==> src/rtl/mem_access_stage.sv <==
// mem_access_stage: memory-access pipeline stage of the 16-bit SIMPLE core.
// Non-memory instructions pass straight to register write-back. Loads and
// stores run a request/ready handshake with data memory while stall holds
// the upstream stages.
// Optional feature macro: MEM_TIMEOUT_EN. It adds an access timeout that
// aborts the access after TIMEOUT_CYCLES cycles in ACCESS and sets a sticky
// bus_err flag.
//
//   state  | meaning
//   IDLE   | accepting one instruction per cycle from execute
//   ACCESS | data-memory access outstanding; upstream held, inputs ignored
module mem_access_stage #(
    parameter int TIMEOUT_CYCLES = 16
) (
    input  logic        clk,
    input  logic        rst_n,
    input  logic [15:0] alu_result,
    input  logic        write_reg,
    input  logic [2:0]  reg_addr,
    input  logic [15:0] mem_address,
    input  logic [15:0] store_data,
    input  logic        read_enable,
    input  logic        write_enable,
    output logic        dm_req,
    output logic        dm_we,
    output logic [15:0] dm_addr,
    output logic [15:0] dm_wdata,
    input  logic [15:0] dm_rdata,
    input  logic        dm_ready,
    output logic        stall,
    output logic        wb_en,
    output logic [2:0]  wb_addr,
    output logic [15:0] wb_data,
    output logic        bus_err
);

    typedef enum logic {
        IDLE   = 1'b0,
        ACCESS = 1'b1
    } state_t;

    state_t      r_state;
    state_t      w_next_state;
    logic        w_mem_op;
    logic        w_timeout;
    logic        r_lat_write_reg;
    logic [2:0]  r_lat_reg_addr;

`ifdef MEM_TIMEOUT_EN
    localparam logic [7:0] LP_TIMEOUT_LAST = 8'(TIMEOUT_CYCLES - 1);

    logic [7:0]  r_tmo_cnt;
    logic        r_bus_err;

    // Timeout fires on the ACCESS edge where the wait count reaches the limit;
    // a ready on that same edge takes priority.
    always_comb begin
        w_timeout = (r_state == ACCESS) && !dm_ready && (r_tmo_cnt == LP_TIMEOUT_LAST);
    end

    assign bus_err = r_bus_err;
`else
    logic [7:0]  w_unused_timeout;

    assign w_unused_timeout = 8'(TIMEOUT_CYCLES);
    assign w_timeout        = 1'b0;
    assign bus_err          = 1'b0;
`endif

    assign w_mem_op = read_enable | write_enable;
    assign stall    = (r_state == ACCESS);

    // State register.
    always_ff @(posedge clk or negedge rst_n) begin
        if (!rst_n) begin
            r_state <= IDLE;
        end else begin
            r_state <= w_next_state;
        end
    end

    // Next-state decode.
    always_comb begin
        w_next_state = r_state;
        case (r_state)
            IDLE: begin
                if (w_mem_op) begin
                    w_next_state = ACCESS;
                end
            end
            ACCESS: begin
                if (dm_ready || w_timeout) begin
                    w_next_state = IDLE;
                end
            end
            default: w_next_state = IDLE;
        endcase
    end

    // Memory request, write-back and latched-instruction registers.
    always_ff @(posedge clk or negedge rst_n) begin
        if (!rst_n) begin
            dm_req          <= 1'b0;
            dm_we           <= 1'b0;
            dm_addr         <= 16'h0000;
            dm_wdata        <= 16'h0000;
            wb_en           <= 1'b0;
            wb_addr         <= 3'd0;
            wb_data         <= 16'h0000;
            r_lat_write_reg <= 1'b0;
            r_lat_reg_addr  <= 3'd0;
`ifdef MEM_TIMEOUT_EN
            r_tmo_cnt       <= 8'd0;
            r_bus_err       <= 1'b0;
`endif
        end else begin
            case (r_state)
                IDLE: begin
                    if (w_mem_op) begin
                        // A store wins when both enables are set.
                        dm_req          <= 1'b1;
                        dm_we           <= write_enable;
                        dm_addr         <= mem_address;
                        dm_wdata        <= store_data;
                        r_lat_write_reg <= write_reg;
                        r_lat_reg_addr  <= reg_addr;
                        wb_en           <= 1'b0;
`ifdef MEM_TIMEOUT_EN
                        r_tmo_cnt       <= 8'd0;
`endif
                    end else begin
                        // Write-back fields only move when a write actually happens.
                        wb_en <= write_reg;
                        if (write_reg) begin
                            wb_addr <= reg_addr;
                            wb_data <= alu_result;
                        end
                    end
                end
                ACCESS: begin
                    wb_en <= 1'b0;
                    if (dm_ready) begin
                        dm_req <= 1'b0;
                        if (!dm_we && r_lat_write_reg) begin
                            wb_en   <= 1'b1;
                            wb_addr <= r_lat_reg_addr;
                            wb_data <= dm_rdata;
                        end
                    end
`ifdef MEM_TIMEOUT_EN
                    else if (w_timeout) begin
                        dm_req    <= 1'b0;
                        r_bus_err <= 1'b1;
                    end else begin
                        r_tmo_cnt <= r_tmo_cnt + 8'd1;
                    end
`endif
                end
                default: begin
                    dm_req <= 1'b0;
                    wb_en  <= 1'b0;
                end
            endcase
        end
    end

endmodule

==> config.mk <==
export PLATFORM = asap7
export DESIGN_NAME = mem_access_stage
export DESIGN_NICKNAME = d
export VERILOG_FILES = /design/src/rtl/mem_access_stage.sv
export SDC_FILE = /design/constraint.sdc
export NUM_CORES = 1
export LEC_CHECK = 0
export BUFFER_PORTS_ARGS = -buffer_cell BUFx3_ASAP7_75t_R
export CAP_MARGIN = 25
export CORE_ASPECT_RATIO = 1.25
export CORE_MARGIN = 1.5
export CORE_UTILIZATION = 45
export CORNER = TC
export CTS_CLUSTER_SIZE = 28
export DETAILED_ROUTE_END_ITERATION = 6
export GPL_TIMING_DRIVEN = 0
export PLACE_DENSITY = 0.78
export SYNTH_ARGS = -nofsm -noshare
export SYNTH_HDL_FRONTEND = slang
export SYNTH_SLANG_ARGS = --single-unit
==> constraint.sdc <==
# times in ps, capacitances in fF
create_clock -name clk -period 209 [get_ports clk]
set_input_delay 41.8 -clock clk [delete_from_list [all_inputs] [get_ports clk]]
set_output_delay 41.8 -clock clk [all_outputs]
set_load 2 [all_outputs]
==> results of run 1 <==
==> worst paths after layout <==
check,cells after the start,to,from
min in group clk,3,dm_wdata[1],store_data[1]
worst min-delay path,1,dm_addr[0],rst_n
worst max register to register,7,wb_data[15],stall
max in group asynchronous,1,wb_data[0],rst_n
worst max-delay path,7,wb_data[15],stall
worst min register to register,2,dm_wdata[6],dm_wdata[6]
==> cell families (layout without fill, tap and decap cells) <==
family,count (synthesis),count (layout),share of synthesized area (%)
AND/OR/NAND/NOR,59,59,13.0
other,2,60,0.217
flip-flops,59,59,55.5
AO/OA/AOI/OAI,79,79,20.9
buffers and inverters,76,237,10.4
==> cells in the final DEF (no fill, tap or decap), types with 2 or more instances in the layout <==
cell,n
OR2x2,2
BUFx2,24
AO221x1,19
BUFx3,136
AO21x1,36
INVx1,55
NOR2x1,7
AND2x2,47
OR4x1,2
BUFx6f,17
DFFASRHQNx1,59
OA21x2,22
TIEHIx1,59
==> cell type report <==
cell class / count / area share [%]
flip-flops and latches: 59 / 37.2
multi-input cells: 138 / 22.7
repair buffers: 149 / 22.2
tie cells: 60 / 4.36
inverters: 57 / 4.22
plain buffers: 19 / 3.88
well taps: 76 / 3.69
clock buffers: 12 / 1.67
==> power groups by stage <==
stage	logic (W)	clock network (W)	registers [W]
2_1_floorplan	0.000423	0	0.000555
3_3_place_gp	0.000689	0	0.000559
3_5_place_dp	0.000696	0	0.000561
4_1_cts	0.000743	0.000179	0.000551
5_1_grt	0.000796	0.000190	0.000557
6_report	0.000758	0.000178	0.000550
==> routing by layer <==
metal / share of wire, % / wire length, um
M6: 0 / 0
M7: 0 / 0
M5: 6.6 / 67
M2: 37 / 375
M3: 45 / 455
M4: 11 / 114
==> cells in the mapped netlist, drive strengths merged <==
cell,count,area share (%)
AND2,47,10
AO221,19,6.9
DFFASRHQN,59,55
NAND2,1,0.36
OR2,2,0.43
AOI22,1,0.36
BUF,19,4.2
OA21,22,5.6
INV,57,6.2
OR4,2,0.51
TIEHI,1,0.11
NOR2,7,1.5
AO21,36,7.8
OAI21,1,0.29
TIELO,1,0.11
==> what timing repair did <==
item	4_1_cts	5_1_grt
hold buffers	5	1
resized for setup	28	5
setup buffers	5	7
endpoints found under the hold margin	5	1
cloned	3	1
pin swaps	3	4
setup endpoints to repair	44	71
==> per-stage QoR <==
step | power (W) | setup TNS, ps
floorplan | 0.000978 | -309
global placement | 0.00125 | -514
detailed placement | 0.00126 | -520
CTS | 0.00147 | -2069
global route | 0.00154 | -2482
finish | 0.00149 | -2077
==> impl_metrics.json, run 1 <==
{
  "hold_slack_ps": 1.76,
  "placed_area_sq_um": 56.2,
  "clkPwrFrac_pct": 12.0,
  "power_density_nw_per_um2": 24700,
  "crit_slowest_cell": "DFFASRHQNx1",
  "critPathKind": "reg -> reg",
  "setup_viol": 60,
  "dp_hpwl_um": 755,
  "nFillCells": 482,
  "fin_crit_sh_pct": 120,
  "startpoint_type": "flip-flop",
  "core_area_sq_um": 86.4,
  "clk_pin_slew_ps": 27,
  "num_rows": 38,
  "crit_top_cell": "BUFx6f",
  "cp.required_ps": 252,
  "synth_area_sq_um": 40.3,
  "numCtsBuffers": 9,
  "worst_slack_ps": -41.9,
  "path_buf_inv": 4,
  "arrival_ps": 294,
  "seq_area_sq_um": 22.4,
  "vias": 3313,
  "utilization_pct": 69.6,
  "cts_tree": "built",
  "wirelength_mm": 1.01,
  "r2r_setup_slack_ps": -42,
  "crit_chain": "BUFx6f -> BUFx12f -> OR4x1 -> BUFx6f -> NAND2x2 -> BUFx6f -> OA21x2",
  "p_comb_share_pct": 51.0,
  "drt_pass1_iterations": 4,
  "fin_crit_ps": 251,
  "ys_types": 19,
  "hold_viol": 0,
  "grt_use_m3_pct": 14.8,
  "layout-drive-gt1-share_pct": 51.4,
  "portBuffers": 127,
  "grt_overflow_total": 0,
  "pwr-share-seq_pct": 37.0,
  "ys_warn_count": 1,
  "die_area_sq_um": 156,
  "status": "finished, violations left",
  "grt.busiest_layer": "M2",
  "die_w_um": 11.5,
  "min_path_type": "in -> async",
  "multiInputGateArea_sq_um": 13.7,
  "finalInstanceArea_sq_um": 60.1,
  "max_freq_mhz": 3990,
  "grt_pass1_vias": 3181,
  "avgSynthCellArea_sq_um": 0.147,
  "cts.path.max_buffers": 2,
  "grtUsagem2_pct": 16.6,
  "leakage_nw": 46.1,
  "worstPathMaxFanout": 5,
  "cp-end-kind": "flip-flop",
  "p_sw_share_pct": 33.0,
  "cp_top_family": "buffers and inverters",
  "drv_slew": 0,
  "post_drt_wl_per_cell_um": 1.78,
  "place_inst": 536,
  "maxCapViolations": 0,
  "reg.largest.list": "dm_addr: 16 flops, dm_wdata: 16 flops, wb_data: 16 flops",
  "clk_latency_ps": 60,
  "gp_congestion": 0.516,
  "grtUsageTotal_pct": 7.86,
  "ant_nets": 0,
  "fin_cells": 570,
  "initial_core_util_pct": 46.7,
  "rsz0062_at_grt": "true",
  "place_ws_ps": -27.1,
  "drcViolationCount": 0,
  "ir_drop_uv": 6030,
  "syn_to_final_growth_pct": 49.1,
  "synth-seq-area-share_pct": 55.5,
  "drt-initial-drc-count": 81,
  "syn_inst": 275,
  "diodes": 0,
  "max_stage_delay_ps": 63,
  "h-tree-depth": 3,
  "p_int_w": 0.000996,
  "failed_checks": "negative setup slack",
  "ys_ff_latch": 59,
  "worst_pin_slew_ps": 189,
  "via_per_inst": 5.81,
  "grtUsagem4_pct": 3.41,
  "layout.nets": 566,
  "relSlewSlack_pct": 40.8,
  "cts_root_buf": "BUFx2",
  "cts_sinks": 59,
  "skew_ps": 4.32,
  "grt_max_degree": 60,
  "die_y_um": 13.6,
  "ios": 129,
  "power_switching_w": 0.000490,
  "grt_pass1_wl_mm": 1.55
}
No activity file was read; power rests on OpenSTA's default activity.
==> run 2, diff against run 1 <==
Settings changed: REMOVE_ABC_BUFFERS set to 1.
==> run 2 against run 1 <==
  * The run still ends with negative setup slack unresolved
  * Sequential cell count did not move
  * Final area rose by 2.1%
  * Clock-buffer cell count rose by 4
  * Global-route usage rose by 0.99 points
  * Combinational power rose by 3.0%
  * Clock power rose by 41%
  * Cell count rose by 2.3%
  * First-iteration DRC count rose by 120%
  * Fmax barely moved
  * Routed wire length rose by 14%
  * Clock skew rose by 0.27 ps
  * Setup slack barely moved
  * Highest routed layer unchanged
==> impl_metrics.json, run 2 (same netlist as run 1, synthesis figures left out) <==
{
  "syn_to_final_growth_pct": 52.2,
  "power_switching_w": 0.000520,
  "drcViolationCount": 0,
  "critPathKind": "reg -> reg",
  "min_path_type": "in -> reg",
  "grt_overflow_total": 0,
  "numCtsBuffers": 9,
  "wirelength_mm": 1.15,
  "drv_slew": 0,
  "cts_sinks": 59,
  "diodes": 0,
  "hold_viol": 0,
  "p_comb_share_pct": 49.3,
  "worst_slack_ps": -41.9,
  "fin_crit_sh_pct": 120,
  "endpoint": "wb_addr[2]",
  "path_buf_inv": 2,
  "clk_pin_slew_ps": 29,
  "grtUsageTotal_pct": 8.85,
  "pwr-share-seq_pct": 34.9,
  "dp_hpwl_um": 684,
  "cts_root_buf": "BUFx2",
  "min_delay_path_depth": 3,
  "worstPathMaxFanout": 6,
  "grt_pass1_vias": 3196,
  "gp_congestion": 0.519,
  "final_cell_mix": "BUFx3 (145), DFFASRHQNx1 (59), TIEHIx1 (59)",
  "cts.path.max_buffers": 2,
  "power_density_nw_per_um2": 25800,
  "drt-m2-wl_um": 406,
  "maxCapViolations": 0,
  "initial_core_util_pct": 46.7,
  "rsz0062_at_grt": "true",
  "ir_drop_uv": 6710,
  "r2r_cells": 5,
  "cts_tree": "built",
  "cp-end-kind": "flip-flop",
  "crit_slowest_cell": "DFFASRHQNx1",
  "failed_checks": "negative setup slack",
  "skew_ps": 4.59,
  "ant_nets": 0,
  "drt_pass1_iterations": 5,
  "layout.nets": 575,
  "setup_viol": 60,
  "leakage_nw": 46.6,
  "nFillCells": 449,
  "placed_area_sq_um": 54.5,
  "wl_m4_um": 180,
  "arrival_ps": 295,
  "clkPwrFrac_pct": 15.8,
  "max_stage_delay_ps": 77,
  "relSlewSlack_pct": 31.7,
  "fin_crit_ps": 251,
  "grt_max_degree": 60,
  "num_rows": 38,
  "r2r_setup_slack_ps": -42,
  "vias": 3583,
  "die_w_um": 11.5,
  "layout-drive-gt1-share_pct": 52.3,
  "cp_top_family": "flip-flops",
  "r2r_end": "wb_addr[2]",
  "p_sw_share_pct": 32.8,
  "clk_latency_ps": 61,
  "r2r-start": "stall",
  "drt-initial-drc-count": 180,
  "ios": 129,
  "final_common_cell": "BUFx3",
  "die_y_um": 13.6,
  "portBuffers": 127,
  "reg.largest.list": "dm_addr: 16 flops, dm_wdata: 16 flops, wb_data: 16 flops",
  "fin_setup_tns_ps": -1729,
  "finalInstanceArea_sq_um": 61.4,
  "h-tree-depth": 3,
  "startpoint_type": "flip-flop",
  "grt_pass1_wl_mm": 1.73,
  "status": "finished, violations left",
  "cp.required_ps": 253,
  "cp-startpoint": "stall",
  "crit_chain": "BUFx3 -> OR4x2 -> BUFx6f -> NAND2x2 -> OA21x2",
  "p_int_w": 0.00106,
  "max_freq_mhz": 3990,
  "core_area_sq_um": 86.4,
  "post_drt_wl_per_cell_um": 1.98,
  "wl_m3_um": 513,
  "worst-path-stages": 5,
  "via_per_inst": 6.15,
  "die_area_sq_um": 156,
  "worst_pin_slew_ps": 219
}
## run 2: changes by cell type in the layout (fill, tap and decap cells not counted)
cell and change:
OAI21x1 +1, NAND2x2 +3, OR4x2 +2, OA21x2 +7, INVx1 +1, BUFx6f -8
BUFx2 -5, BUFx3 +9, BUFx8 +4, BUFx12f -1
## run 2: worst min-delay path, stage by stage
cell    delay [ps]
BUFx3           13
AND2x2          18
AO21x1          17
## run 2: power by group through the flow
stage	Sequential (W)	Clock, W	Combinational [W]
3_3_place_gp	0.000570	0	0.000653
6_report	0.000553	0.000251	0.000781
5_1_grt	0.000560	0.000265	0.000818
4_1_cts	0.000553	0.000251	0.000735
3_5_place_dp	0.000572	0	0.000657
2_1_floorplan	0.000564	0	0.000387
## run 2: what timing repair did
action / CTS / global route
cloned: 14 / 1
endpoints found under the setup margin: 60 / 100
endpoints found under the hold margin: 5 / 8
resized for setup: 9 / 1
pin swaps: 6 / 5
hold buffers: 6 / 1
setup buffers: 15 / 13
## run 2: stage by stage
stage                     cells  power, W  hold slack (ps)  util, %  worst slack [ps]
after floorplan             314  0.000951             20.6        -              -175
after global placement      517   0.00122             55.0     63.1              -237
after detailed placement    517   0.00123             55.4     63.1              -241
after CTS                   568   0.00154             7.21     69.5             -36.8
after global routing        583   0.00164             3.71     71.0             -45.2
final                       583   0.00158             10.9     71.0             -41.9
## run 2: worst min-delay path by stage
stage                               from           to  slack (ps)
after floorplan                    rst_n   dm_addr[0]          21
after global placement          dm_ready       dm_req          55
after detailed placement        dm_ready       dm_req          55
after CTS                          rst_n  dm_wdata[6]           7
after global routing       store_data[2]  dm_wdata[2]           4
final                     mem_address[7]   dm_addr[7]          11
## run 2: layer usage
layer  up-vias  GRT usage, %  part of all wire, %
M7           -             0                    0
M5           0          3.04                  4.5
M6           0             0                    0
M2        1899          18.8                   35
M4          58          4.97                   16
M3         335          16.8                   45
M1        1291             -                    -
## run 2: layout make-up
class,count,area (sq um),area share [%]
repair buffers,163,14.7,23.9
tie cells,60,2.62,4.28
inverters,57,2.54,4.13
well taps,76,2.22,3.61
flip-flops and latches,59,22.4,36.4
clock buffers,16,1.71,2.78
multi-input cells,151,15.2,24.7
repair inverters,1,0.0437,0.0713
==> run 3, diff against run 2 <==
Settings changed: PLACE_DENSITY 0.78 to not set, PLACE_DENSITY_LB_ADDON set to 0.2.
==> run 3 against run 2 <==
  * The flow finishes with violations (negative hold slack, negative setup slack)
  * Clock-buffer cell count shrank 2
  * Sequential cell count is the same
  * Setup slack gained 2.3 ps
  * Non-clock buffer count shrank 1
==> impl_metrics.json, run 3 (same netlist as run 1, synthesis figures left out) <==
{
  "core_area_sq_um": 86.4,
  "ir_drop_uv": 6630,
  "initial_core_util_pct": 46.7,
  "critPathKind": "reg -> reg",
  "wl_m4_um": 143,
  "seq_area_sq_um": 22.4,
  "die_y_um": 13.6,
  "failed_checks": "negative hold slack, negative setup slack",
  "setup_viol": 60,
  "cp_top_family": "flip-flops",
  "portBuffers": 127,
  "cts.path.max_buffers": 2,
  "fin_cells": 580,
  "die_w_um": 11.5,
  "wirelength_mm": 1.12,
  "clk_latency_ps": 60,
  "crit_slowest_cell": "DFFASRHQNx1",
  "grtUsageTotal_pct": 8.67,
  "final_cell_mix": "BUFx3 (147), DFFASRHQNx1 (59), TIEHIx1 (59)",
  "via_per_inst": 6.00,
  "drv_slew": 0,
  "cp-end-kind": "flip-flop",
  "post_drt_wl_per_cell_um": 1.92,
  "startpoint_type": "flip-flop",
  "drcViolationCount": 0,
  "fin_crit_ps": 249,
  "drt-initial-drc-count": 86,
  "nFillCells": 470,
  "arrival_ps": 293,
  "finalInstanceArea_sq_um": 61.2,
  "fin_crit_sh_pct": 119,
  "grt_pass1_vias": 3321,
  "place_inst": 517,
  "multiInputGateArea_sq_um": 15.2,
  "rsz0062_at_grt": "true",
  "layout-drive-gt1-share_pct": 52.0,
  "dp_hpwl_um": 676,
  "placed_area_sq_um": 54.5,
  "num_rows": 38,
  "grt_overflow_total": 0,
  "hold_viol": 4,
  "relSlewSlack_pct": 37.3,
  "drt-m2-wl_um": 384,
  "vias": 3481,
  "grt_pass1_wl_mm": 1.70,
  "maxCapViolations": 0,
  "leakage_nw": 46.3,
  "max_stage_delay_ps": 77,
  "status": "finished, violations left",
  "cts_root_buf": "BUFx2",
  "ant_nets": 0,
  "final_common_cell": "BUFx3",
  "path_buf_inv": 2,
  "h-tree-depth": 3,
  "syn_to_final_growth_pct": 51.7,
  "power_density_nw_per_um2": 25700,
  "finalPower_w": 0.00157,
  "grt_max_degree": 60,
  "max_freq_mhz": 4020,
  "cts_sinks": 59,
  "min_path_type": "in -> async",
  "hold_slack_ps": -3.46,
  "layout.nets": 574,
  "worst_pin_slew_ps": 201,
  "diodes": 0,
  "numCtsBuffers": 9,
  "ios": 129,
  "worst_slack_ps": -39.6,
  "gp_congestion": 0.523,
  "cts_tree": "built",
  "cp.required_ps": 253,
  "crit_chain": "BUFx3 -> OR4x2 -> BUFx6f -> NAND2x2 -> OA21x2",
  "reg.largest.list": "dm_addr: 16 flops, dm_wdata: 16 flops, wb_data: 16 flops",
  "worstPathMaxFanout": 12,
  "fin_setup_tns_ps": -1744,
  "die_area_sq_um": 156,
  "skew_ps": 4.02,
  "wl_m3_um": 522,
  "clk_pin_slew_ps": 30,
  "drt_pass1_iterations": 4
}
run 3: cell count changes in the layout (fill, tap and decap cells not counted), sizes merged:
| cell | change |
|---|---|
| BUF | -3 |
run 3: final timing paths:
path                                 start                 to  slack, ps  depth (start not counted)
max in group asynchronous            rst_n  r_lat_reg_addr[0]        156                          1
max reg2reg                          stall         wb_data[3]        -40                          5
min                                  rst_n        dm_addr[12]         -3                          1
min reg2reg                   dm_wdata[12]       dm_wdata[12]         69                          2
max                                  stall         wb_data[3]        -40                          5
min in group clk           mem_address[15]        dm_addr[15]         10                          3
run 3: stage by stage:
stage,utilization (%),setup slack (ps)
final,70.8,-39.6
after global placement,63.1,-242
after floorplan,-,-175
after global routing,70.8,-42.7
after CTS,69.5,-36.6
after detailed placement,63.1,-243
run 3: worst reg2reg max path: cells and delay by family (launching register included):
kind / cells / stage delay (ps)
compound gates: 1 / 25
buf+inv: 2 / 58
simple gates: 2 / 72
flops: 1 / 77
run 3: report_power, final:
group	internal, W	leakage [nW]	total [W]	switching (W)
Sequential	0.000506	10.4	0.000553	0.0000472
Clock	0.000134	2.01	0.000248	0.000114
Combinational	0.000418	33.9	0.000772	0.000354
Total	0.00106	46.3	0.00157	0.000515
run 3: metal layers:
metal	vias to the layer above	part of all wire (%)	global-route usage [%]
M3	286	47	17.6
M2	1846	34	16.9
M4	62	13	4.21
M6	0	0	0
M5	0	5.7	3.95
M1	1287	-	-
M7	-	0	0
run 3: layout make-up:
class	instances	share of cell area, %
multi-input cells	151	24.8
flip-flops and latches	59	36.6
repair inverters	1	0.0715
repair buffers	162	23.8
clock buffers	14	2.65
well taps	76	3.62
inverters	57	4.15
tie cells	60	4.29
run 3: repair_timing:
item / CTS / global route
setup endpoints to repair: 60 / 95
gates resized for setup: 9 / 1
gates cloned: 14 / 0
setup buffers: 17 / 12
hold buffers: 6 / 0
pin swaps: 5 / 3
endpoints found under the hold margin: 5 / 0
